===== src/rtl/perm_shuffle_ctrl.sv =====
// perm_shuffle_ctrl
// Produces a pseudo-random permutation of 0..N-1 and streams it out over a
// valid/ready handshake.
//
// A run goes through four phases:
//   IDLE    : waits for start; seed_load can reseed the LFSR here.
//   INIT    : writes array[k] = k, one entry per cycle.
//   SHUFFLE : one Fisher-Yates swap per cycle, from i = N-1 down to i = 1.
//   STREAM  : presents array[0..N-1] in order.
//
// Ports
//   clk        rising-edge clock
//   reset      synchronous, active-high reset
//   start      begin a new run (ignored unless IDLE)
//   seed_load  load seed into the LFSR (ignored unless IDLE); a zero seed
//              maps to 32'hACE1
//   seed       32-bit LFSR seed
//   busy       high whenever the controller is not IDLE
//   out_valid  out_data carries a permutation entry (STREAM)
//   out_ready  consumer accepts the current entry
//   out_data   permutation entry, W bits
//   out_last   current entry is the one at index N-1
//   done       single-cycle pulse after the last entry is accepted
//
// The LFSR is never reseeded by start, so consecutive runs produce
// different permutations. The swap index j is taken from the top of a 17x16
// product, which assumes N <= 65536.
module perm_shuffle_ctrl #(
  parameter int N = 16,
  localparam int W = ($clog2(N) > 0) ? $clog2(N) : 1
) (
  input  logic         clk,
  input  logic         reset,
  input  logic         start,
  input  logic         seed_load,
  input  logic [31:0]  seed,
  output logic         busy,
  output logic         out_valid,
  input  logic         out_ready,
  output logic [W-1:0] out_data,
  output logic         out_last,
  output logic         done
);

  typedef enum logic [1:0] {
    IDLE    = 2'd0,
    INIT    = 2'd1,
    SHUFFLE = 2'd2,
    STREAM  = 2'd3
  } state_t;

  localparam logic [W-1:0] LAST_IDX     = W'(N - 1);
  localparam logic [31:0]  LFSR_DEFAULT = 32'hACE1;

  state_t       state_reg, state_next;
  logic [31:0]  lfsr_reg, lfsr_next;
  logic [W-1:0] k_reg, k_next;
  logic [W-1:0] i_reg, i_next;
  logic [W-1:0] r_reg, r_next;
  logic         done_reg, done_next;
  logic [W-1:0] array_reg [0:N-1];

  logic         init_wr;
  logic         swap_en;
  logic         lfsr_fb;
  logic [16:0]  i_plus1;
  logic [32:0]  j_prod;
  logic [W-1:0] j;
  logic         unused_prod_bits;

  assign lfsr_fb = lfsr_reg[31] ^ lfsr_reg[21] ^ lfsr_reg[1] ^ lfsr_reg[0];

  // j = floor(lfsr[15:0] * (i+1) / 2^16) always lands in 0..i, giving an
  // unbiased-enough index without a divider.
  assign i_plus1 = 17'(i_reg) + 17'd1;
  assign j_prod  = {17'd0, lfsr_reg[15:0]} * {16'd0, i_plus1};
  assign j       = j_prod[16 +: W];
  assign unused_prod_bits = ^{j_prod[15:0], j_prod[32:16+W]};

  // Next-state and control
  always_comb begin
    state_next = state_reg;
    lfsr_next  = lfsr_reg;
    k_next     = k_reg;
    i_next     = i_reg;
    r_next     = r_reg;
    done_next  = 1'b0;
    init_wr    = 1'b0;
    swap_en    = 1'b0;

    case (state_reg)
      IDLE: begin
        // A seed loaded together with start is already in place when
        // SHUFFLE first reads the LFSR.
        if (seed_load) begin
          lfsr_next = (seed == 32'd0) ? LFSR_DEFAULT : seed;
        end
        if (start) begin
          state_next = INIT;
          k_next     = '0;
        end
      end

      INIT: begin
        init_wr = 1'b1;
        if (k_reg == LAST_IDX) begin
          i_next     = LAST_IDX;
          r_next     = '0;
          // A single-entry permutation has nothing to swap.
          state_next = (N == 1) ? STREAM : SHUFFLE;
        end else begin
          k_next = k_reg + W'(1);
        end
      end

      SHUFFLE: begin
        swap_en   = 1'b1;
        lfsr_next = {lfsr_reg[30:0], lfsr_fb};
        i_next    = i_reg - W'(1);
        if (i_reg == W'(1)) begin
          state_next = STREAM;
          r_next     = '0;
        end
      end

      STREAM: begin
        if (out_ready) begin
          if (r_reg == LAST_IDX) begin
            state_next = IDLE;
            done_next  = 1'b1;
            r_next     = '0;
          end else begin
            r_next = r_reg + W'(1);
          end
        end
      end

      default: begin
        state_next = IDLE;
      end
    endcase
  end

  // Control registers
  always_ff @(posedge clk) begin
    if (reset) begin
      state_reg <= IDLE;
      lfsr_reg  <= LFSR_DEFAULT;
      k_reg     <= '0;
      i_reg     <= '0;
      r_reg     <= '0;
      done_reg  <= 1'b0;
    end else begin
      state_reg <= state_next;
      lfsr_reg  <= lfsr_next;
      k_reg     <= k_next;
      i_reg     <= i_next;
      r_reg     <= r_next;
      done_reg  <= done_next;
    end
  end

  // Permutation storage. A swap writes two entries in one cycle, so this is
  // a register array rather than a RAM. When i == j both branches write the
  // same value, which is the correct no-op swap.
  always_ff @(posedge clk) begin
    for (int k = 0; k < N; k++) begin
      if (reset) begin
        array_reg[k] <= W'(k);
      end else if (init_wr && (k_reg == W'(k))) begin
        array_reg[k] <= W'(k);
      end else if (swap_en && (i_reg == W'(k))) begin
        array_reg[k] <= array_reg[j];
      end else if (swap_en && (j == W'(k))) begin
        array_reg[k] <= array_reg[i_reg];
      end
    end
  end

  assign busy      = (state_reg != IDLE);
  assign out_valid = (state_reg == STREAM);
  assign out_data  = array_reg[r_reg];
  assign out_last  = out_valid && (r_reg == LAST_IDX);
  assign done      = done_reg;

endmodule


===== config.mk =====
export PLATFORM = asap7
export DESIGN_NAME = perm_shuffle_ctrl
export DESIGN_NICKNAME = d
export VERILOG_FILES = /design/src/rtl/perm_shuffle_ctrl.sv
export SDC_FILE = /design/constraint.sdc
export NUM_CORES = 1
export LEC_CHECK = 0
export BUFFER_PORTS_ARGS = -buffer_cell BUFx2_ASAP7_75t_R
export CORE_MARGIN = 1.2
export CORE_UTILIZATION = 60
export CORNER = BC
export CTS_CLUSTER_SIZE = 25
export DETAILED_ROUTE_END_ITERATION = 6
export PLACE_DENSITY = 0.8
export SYNTH_ARGS = -nofsm -noshare
export SYNTH_HDL_FRONTEND = slang
export SYNTH_SLANG_ARGS = --single-unit

===== constraint.sdc =====
# times in ps, capacitances in fF
create_clock -name clk -period 1526 [get_ports clk]
set_clock_uncertainty 15 [all_clocks]
set_input_delay 0 -clock clk [delete_from_list [all_inputs] [get_ports clk]]
set_output_delay 0 -clock clk [all_outputs]
set_load 2 [all_outputs]

==> impl_results.md, run 1 <==
- Status: complete, but fails checks
- Failing checks: hold timing
- Slew Limit Fails: 0
- Area delta synth->final: 13.0%
- Adder-Cell Fraction of Synth Area: 4.47%
- Crit Reg-Reg Endpoint: array_reg[1][1]
- Port bufs: 44
- Die ar.: 339 um^2
- Ys async rst share: 0%
- Final Hold Viols: 3
- Number of setup buffers added after CTS: 0
- Share of cells above drive strength 1: 42.4%
- CTS buffer count: 17
- Min Clock Period, post-route: 921 ps
- Synthesis-stage register bit count: 119
- Fin crit share: 60.3%
- Simple-gate portion of the synthesized area: 26.1%
- Hold-fix buffers at CTS: 197
- Leakage: 118 nW
- Main combinational cell family by area after synthesis: compound AO/OA/AOI/OAI gates
- Cell family with most CP delay: simple AND/OR/NAND/NOR gates
- Starting Density: 61.7%
- Crit path DAT: 967 ps
- Final setup violating endpoints: 0
- Slowest stage delay, CP: 118 ps
- Buf+Inv Stages, Crit Path: 2
- GR Overflow Total: 0
- Vias in the first global route: 12200
- Setup TNS: 0 ps
- Top-count cell post-synth: INVx1
- Worst Path Max Fanout: 39
- Maximum clock rate: 1090 MHz
- H-Tree Level Count: 4
- CTS tree: done
- Worst slew pin tran: 236 ps
- Final hold slack: -2.69 ps
- Top_reg_cell synth: DFFHQNx1
- Commonest cells post-synth: INVx1 (168), DFFHQNx1 (119), OA211x2 (106), NAND2x1 (94), BUFx2 (85)
- Vias/cell: 8.94
- Crit end category: flip-flop
- Mapped Cells: 1309
- PostCTS Resize Cnt: 0
- Clock sinks: 119
- RSZ-0062 raised after global routing: no
- CTS clk-pin slew, worst paths: 13 ps
- Ant. Diodes: 0
- Rows: 58
- Crit Path Class: flip-flop to flip-flop
- Startpoint Class: flip-flop
- Sequential fraction of the synthesis area: 22.5%
- CP required: 1572 ps
- Detailed Place HPWL: 2720 um
- Crit-path slowest cell: NOR2x1
- Max_cap viols: 0
- Clock root buffer master: BUFx4
- Skew-Pair Late Insertion Delay: 65 ps
- Critical path startpoint: i_reg[0]
- Total core area: 249 um^2
- Ys Warns: 1
- Pin count of the biggest net entering global routing: 69
- WL final: 4430 um
- Worst R2R Setup Slack: 605 ps
- WL/cell: 2.77 um
- Reg2reg path depth: 19
- Max VDD drop: 878 uV
- Bufs on Longest Clock Path: 2
- Post-synth top area cell: DFFHQNx1
- Syn_area_per_cell: 0.118 um^2
- CP Cell Sequence: OAI21x1 > NAND2x1 > OR4x1 > INVx1 > NOR2x1 > FAx1 > INVx1 > FAx1 > XNOR2x2 > OR5x1 > OR3x1 > OR3x1 > AOI21x1 > OA211x2 > NOR2x1 > OA211x2 > OA33x2 > OA211x2 > AO222x2
- Post-synth top area share: 22.5%
- DR pass1 iterations: 4
- # IOs: 45
- Mapped Nets: 1372
- Largest register FFs: 64
- Drt first-iter violations: 478
- Setup crit end: array_reg[1][1]
- Total Routing Usage GR: 15.1%
- Die height: 18.4 um
- Xor and xnor area share after synthesis: 2.39%
- # nets final: 1533
- Most used cell, CP: OA211x2
- Routed vias: 14300
- Power Density: 2000 nW/um^2
- DRT antenna net count: 0
- Critical R2R Launch: i_reg[0]
- Detailed-route DRC error count: 0
- Yosys cell types: 43
- GP Congestion: 0.643
- First-pass GRT wire length: 6610 um
- HP Class: input pin to flip-flop
- Die Wd: 18.4 um
- CP Depth: 19
- Synth Cell Area: 154 um^2
- Rel. slew slack: 26.1%
- Compound-cell area share of the yosys netlist: 34.4%
- Area contributors post-synth: DFFHQNx1 (23%), OA211x2 (8.0%), AO221x1 (5.6%)
==> worst register-to-register path, delay by kind of cell (launching register included) <==
family	cells	stage delay, ps
XOR/XNOR	1	35
adder cells (fa/ha/maj)	2	120
AO/OA/AOI/OAI	7	300
buffers and inverters	2	29
AND/OR/NAND/NOR	7	326
flip-flops	1	95
==> how the worst min path moves through the flow <==
| stage | startpoint | end | slack [ps] | cells after the start |
|---|---|---|---|---|
| final | reset | k_reg[2] | -3 | 3 |
| after global routing | seed_load | lfsr_reg[7] | 4 | 6 |
| after CTS | seed_load | lfsr_reg[6] | 0.7 | 6 |
| after detailed placement | out_ready | done | 3 | 2 |
| after global placement | out_ready | done | 3 | 2 |
| after floorplan | out_ready | done | -16 | 1 |
==> metal layers <==
| layer | routed length, um | GRT usage [%] | vias to the layer above |
|---|---|---|---|
| M1 | - | - | 4995 |
| M2 | 1420 | 36.0 | 7414 |
| M3 | 2080 | 29.7 | 1701 |
| M4 | 782 | 4.21 | 178 |
| M5 | 151 | 3.45 | 0 |
| M6 | 0 | 0 | 0 |
| M7 | 0 | 0 | - |
==> cell usage in the layout (no fill, tap or decap), types with 16 or more instances in the layout <==
cell	instances
AND2x2	51
BUFx10	16
INVx1	168
NOR2x1	67
OR3x1	80
DFFHQNx1	119
OA22x2	16
OR2x2	27
FAx1	26
OR4x1	28
OA211x2	106
NAND2x1	94
XNOR2x2	19
OA21x2	82
BUFx2	241
AOI211x1	23
AOI21x1	19
AO21x1	67
AND3x1	46
AO221x1	59
==> cells by family (layout without fill, tap and decap cells) <==
| kind of cell | count (synthesis) | after routing |
|---|---|---|
| AND/OR/NAND/NOR | 430 | 430 |
| AO/OA/AOI/OAI | 429 | 429 |
| buffers and inverters | 270 | 443 |
| flip-flops | 119 | 119 |
| adder cells (fa/ha/maj) | 38 | 38 |
| XOR/XNOR | 23 | 23 |
==> cell type report <==
cell class / count / area [um^2]
fillers: 1077 / 75.5
clock buffers: 24 / 5.79
flip-flops and latches: 119 / 34.7
multi-input cells: 920 / 104
clock inverters: 7 / 1.12
inverters: 168 / 7.35
well taps: 116 / 3.38
repair buffers: 244 / 17.8
==> power breakdown <==
part / total [mW] / switching (mW) / internal, mW
Sequential: 0.128 / 0.00603 / 0.122
Combinational: 0.0484 / 0.0224 / 0.0259
Clock: 0.172 / 0.0594 / 0.112
Total: 0.348 / 0.0879 / 0.260
==> stage by stage <==
stage	worst slack, ps	power (mW)	util, %	cells	instance area (um^2)
global route	582	0.352	69.7	1598	174
floorplan	836	0.159	-	1309	154
detailed placement	626	0.164	61.2	1370	153
global placement	640	0.164	61.2	1370	153
CTS	629	0.342	69.7	1598	174
finish	605	0.348	69.7	1598	174
Power figures use the tool's default switching activity.
==> run 2, diff against run 1 <==
- CORE_UTILIZATION: 60 -> 57
- PLACE_DENSITY: 0.8 -> 0.79
- clock period: 1526 -> 740 ps (I/O delays scaled with it)
==> run 2 against run 1 <==
Against the previous run:
- the flow still finishes with violations (hold timing)
- die area up 4.6%
- register-to-register slack lost 590 ps
- largest cell class unchanged
- maximum frequency grew 28%
- cell area about the same
- largest power group unchanged
- routed wire length down 0.32%
==> impl_results.md, run 2 (same netlist as run 1, synthesis figures left out) <==
- Most frequent cells in the layout: BUFx2 (242), INVx1 (168), DFFHQNx1 (119), OA211x2 (106), NAND2x1 (94)
- Max_cap viols: 0
- Area delta synth->final: 13.1%
- Detailed Place HPWL: 2730 um
- Clock root buffer master: BUFx4
- Min Clock Period, post-route: 722 ps
- Worst slew pin tran: 217 ps
- Rel. slew slack: 32.2%
- Slowest stage delay, CP: 69 ps
- Crit end category: flip-flop
- HP Class: input pin to flip-flop
- Port bufs: 44
- CTS tree: done
- # IOs: 45
- Bufs on Longest Clock Path: 2
- CP Cell Sequence: OR3x1 > NAND2x1 > BUFx3 > OR3x1 > NOR2x1 > NOR2x1 > FAx1 > INVx1 > FAx1 > AO22x1 > OR5x1 > OR3x1 > OR3x1 > AOI21x1 > OA211x2 > NOR2x1 > BUFx3 > OA211x2 > AO21x1 > OA211x2 > AO222x2
- Setup TNS: 0 ps
- Buf+Inv Stages, Crit Path: 3
- GR Overflow Total: 0
- CTS buffer count: 17
- Skew-Pair Late Insertion Delay: 65 ps
- Routed wl M4: 741 um
- # nets final: 1545
- Clock sinks: 119
- Maximum clock rate: 1390 MHz
- Vias/cell: 8.81
- Most common cell after layout, fill and taps aside: BUFx2
- Status: complete, but fails checks
- Power Density: 3760 nW/um^2
- Final setup violating endpoints: 0
- Routed vias: 14200
- M3 WL: 2130 um
- DR pass1 iterations: 4
- Die Wd: 18.8 um
- M2 WL: 1440 um
- FILL cells: 1148
- Cell family with most CP delay: simple AND/OR/NAND/NOR gates
- Crit path DAT: 768 ps
- GP Congestion: 0.641
- Die height: 18.8 um
- Starting Density: 58.1%
- CP required: 786 ps
- Vias in the first global route: 12400
- CTS clk-pin slew, worst paths: 12 ps
- Ant. Diodes: 0
- Share of cells above drive strength 1: 42.9%
- Rows: 60
- Crit-path slowest cell: FAx1
- Crit Path Class: flip-flop to flip-flop
- DRT antenna net count: 0
- Drt first-iter violations: 613
- Most used cell, CP: OR3x1
- Worst Path Max Fanout: 16
- H-Tree Level Count: 4
- Pin count of the biggest net entering global routing: 69
- Startpoint Class: flip-flop
- Detailed-route DRC error count: 0
- Fin crit share: 97.6%
- WL/cell: 2.73 um
- Largest register FFs: 64
- Total Routing Usage GR: 14.4%
- Final Hold Viols: 1
- Slew Limit Fails: 0
- Total core area: 265 um^2
- Final hold slack: -0.808 ps
- Leakage: 119 nW
- Die ar.: 355 um^2
- Max VDD drop: 2240 uV
- WL final: 4420 um
- RSZ-0062 raised after global routing: no
- Failing checks: hold timing
- First-pass GRT wire length: 6660 um
-- run 2: report_power, final --
part / switching [mW] / internal, mW
Clock: 0.129 / 0.161
Sequential: 0.0123 / 0.252
Combinational: 0.0458 / 0.0532
Total: 0.187 / 0.467
-- run 2: final cells by class --
cell class | count | area (um^2) | share of cell area, %
multi-input combinational | 920 | 104 | 59.6
clock buffer | 19 | 3.88 | 2.23
sequential | 119 | 34.7 | 19.9
clock inverter | 13 | 1.97 | 1.13
inverter | 168 | 7.35 | 4.22
timing repair buffer | 256 | 18.9 | 10.9
tap | 120 | 3.50 | 2.01
-- run 2: layer usage --
metal	GRT usage (%)	up-vias	part of all wire [%]
M4	5.31	147	17
M6	0	0	0.023
M5	2.89	8	2.5
M1	-	5019	-
M3	28.8	1550	48
M7	0	-	0
M2	33.1	7507	33
-- run 2: metrics by stage --
stage	power, mW	area [um^2]	std cells	util [%]	worst slack (ps)
after CTS	0.644	174	1615	65.7	32.4
after global routing	0.663	174	1615	65.7	0.865
final	0.654	174	1615	65.7	18.0
after global placement	0.339	154	1386	58.1	37.9
after detailed placement	0.339	154	1386	58.1	28.1
after floorplan	0.329	154	1309	-	50.1
-- run 2: path summary, 6_finish.rpt --
check,slack [ps],to,start,cells after the start
worst max-delay path,18,array_reg[1][1],i_reg[1],21
worst min-delay path,-0.8,k_reg[2],reset,3
worst max register to register,18,array_reg[1][1],i_reg[1],21
worst min register to register,31,array_reg[15][1],array_reg[15][1],2
-- run 2: worst register-to-register path: stages (launching register included) --
cell and delay, ps:
DFFHQNx1 62, OR3x1 48, NAND2x1 40, BUFx3 30
OR3x1 21, NOR2x1 15, NOR2x1 15, FAx1 31
INVx1 15, FAx1 69, AO22x1 31, OR5x1 36
OR3x1 27, OR3x1 26, AOI21x1 15, OA211x2 24
NOR2x1 36, BUFx3 41, OA211x2 28, AO21x1 16
OA211x2 40, AO222x2 40
-- run 2: timing repair --
item | CTS | global route
gates resized for setup | 0 | 0
hold buffers | 197 | 0
endpoints found under the hold margin | 47 | 0
setup buffers | 0 | 0
==> run 3, diff against run 2 <==
- clock period: 740 -> 610 ps (I/O delays scaled with it)
==> run 3 against run 2 <==
Against the previous run:
- the flow finishes with violations (setup timing)
- utilization up 3.6 points
- largest power group unchanged
- non-clock buffer count up 87
- via count increased by 3.7%
- global-route usage rose by 0.14 points
- first-iteration DRC count decreased by 18%
- power increased by 28%
- combinational power grew 29%
==> impl_results.md, run 3 (same netlist as run 1, synthesis figures left out) <==
- Skew-Pair Late Insertion Delay: 64 ps
- Largest register FFs: 64
- CTS tree: done
- Slowest stage delay, CP: 47 ps
- Crit end category: flip-flop
- Port bufs: 44
- Total Routing Usage GR: 14.5%
- Crit-path slowest cell: DFFHQNx1
- FILL cells: 1174
- Status: complete, but fails checks
- Area delta synth->final: 19.3%
- Leakage: 133 nW
- Routed vias: 14800
- First-pass GRT wire length: 6750 um
- Max_cap viols: 0
- Setup TNS: -30.7 ps
- Detailed Place HPWL: 2870 um
- CP Depth: 23
- DR pass1 iterations: 4
- CP required: 653 ps
- WL/cell: 2.65 um
- # IOs: 45
- Bufs on Longest Clock Path: 2
- Max VDD drop: 2360 uV
- Most used cell, CP: BUFx3
- CTS buffer count: 17
- Total core area: 265 um^2
- Crit Path Class: flip-flop to flip-flop
- Ant. Diodes: 0
- Share of cells above drive strength 1: 46.8%
- Power Density: 4550 nW/um^2
- Slew Limit Fails: 0
- Most frequent cells in the layout: BUFx2 (248), INVx1 (167), DFFHQNx1 (119), OA211x2 (107), NAND2x1 (91)
- M2 WL: 1410 um
- Non-filler instance count after layout: 1705
- Rel. slew slack: 25.2%
- Reg2reg path depth: 23
- GR Overflow Total: 0
- Die Wd: 18.8 um
- HP Class: input pin to flip-flop
- Rows: 60
- RSZ-0062 raised after global routing: yes
- Routed wl M4: 677 um
- DRT antenna net count: 0
- Crit path DAT: 659 ps
- GP Congestion: 0.621
- Worst slew pin tran: 239 ps
- Detailed-route DRC error count: 0
- Most common cell after layout, fill and taps aside: BUFx2
- Pin count of the biggest net entering global routing: 69
- Failing checks: setup timing
- Setup WS post-layout: -5.71 ps
- Total power: 836 uW
- H-Tree Level Count: 4
- Worst Hold Depth: 3
- Cells after DPL: 1446
- Final hold slack: 7.95 ps
- # nets final: 1635
- Clock sinks: 119
- CP Cell Sequence: NOR3x1 > BUFx3 > NAND2x1 > BUFx3 > OA222x2 > NOR2x1 > FAx1 > INVx1 > FAx1 > BUFx3 > XNOR2x2 > OR5x1 > OR3x1 > OR3x1 > AOI21x1 > AOI211x1 > BUFx3 > OR3x1 > OA211x2 > OA33x2 > OA211x2 > BUFx6f > AO221x1
- Die ar.: 355 um^2
- Vias/cell: 8.65
- Final setup violating endpoints: 10
- Starting Density: 58.1%
- Final Hold Viols: 0
- Die height: 18.8 um
- Min Clock Period, post-route: 616 ps
- Buf+Inv Stages, Crit Path: 6
- Vias in the first global route: 12800
- Startpoint Class: flip-flop
- Drt first-iter violations: 501
- Maximum clock rate: 1620 MHz
- CTS clk-pin slew, worst paths: 11 ps
- Fin crit share: 101%
- WL final: 4520 um
- Worst Path Max Fanout: 13
- M3 WL: 2250 um
- Cell family with most CP delay: compound AO/OA/AOI/OAI gates
- Clock root buffer master: BUFx4
## run 3: cell count changes in the layout (fill, tap and decap cells not counted), moves of 2 or more
| cell | previous run | this run |
|---|---|---|
| AND2x6 | 0 | 2 |
| BUFx2 | 242 | 248 |
| BUFx24 | 1 | 3 |
| BUFx3 | 14 | 84 |
| BUFx4f | 0 | 2 |
| BUFx6f | 1 | 14 |
| CKINVDCx5p33 | 3 | 1 |
| INVx6 | 5 | 0 |
| NAND2x1 | 94 | 91 |
| NAND2x2 | 0 | 3 |
| NOR2x1 | 67 | 63 |
| NOR2x2 | 0 | 4 |
## run 3: cell type report
cell class	count	area [um^2]	area share [%]
tap	120	3.50	1.90
multi-input combinational	923	105	57.0
clock inverter	6	0.744	0.405
clock buffer	26	5.37	2.92
sequential	119	34.7	18.9
timing repair buffer	343	27.3	14.8
inverter	168	7.36	4.01
## run 3: stage by stage
stage	instance area, um^2	util [%]	setup slack (ps)
3_3_place_gp	160	60.4	-15.3
4_1_cts	182	68.5	0.275
5_1_grt	184	69.3	-17.5
2_1_floorplan	155	-	-44.6
6_report	184	69.3	-5.71
3_5_place_dp	160	60.4	-28.6
## run 3: timing repair
item / in CTS / in global routing
resized for setup: 1 / 12
endpoints found under the hold margin: 47 / 0
pin swaps: 10 / 16
hold buffers: 199 / 0
endpoints found under the setup margin: 64 / 63
gates cloned: 2 / 3
setup buffers: 8 / 15
## run 3: where the power goes
part	leakage, nW	total [mW]	switching [mW]	internal (mW)
clock	5.51	0.388	0.136	0.251
sequential	18.0	0.320	0.0138	0.306
combinational	109	0.128	0.0582	0.0698
total	133	0.836	0.208	0.628
## run 3: worst paths after layout
path	from	endpoint	slack (ps)
setup / recovery	i_reg[1]	array_reg[0][1]	-6
hold / removal	reset	r_reg[2]	8
setup reg to reg	i_reg[1]	array_reg[0][1]	-6
hold reg to reg	array_reg[15][0]	array_reg[15][0]	32
## run 3: metal layers
metal	track usage [%]	vias up	share of wire [%]
M1	-	5203	-
M2	32.2	7731	31
M3	30.2	1608	50
M4	3.65	203	15
M5	4.45	7	4.0
M6	0	0	0.24
M7	0	-	0
## run 3: worst register-to-register path, stage by stage (launching register included)
cell and delay, ps:
DFFHQNx1 47, NOR3x1 19, BUFx3 21, NAND2x1 12, BUFx3 25, OA222x2 32, NOR2x1 11, FAx1 31
INVx1 14, FAx1 35, BUFx3 18, XNOR2x2 26, OR5x1 38, OR3x1 28, OR3x1 26, AOI21x1 13
AOI211x1 23, BUFx3 28, OR3x1 20, OA211x2 25, OA33x2 30, OA211x2 36, BUFx6f 17, AO221x1 23
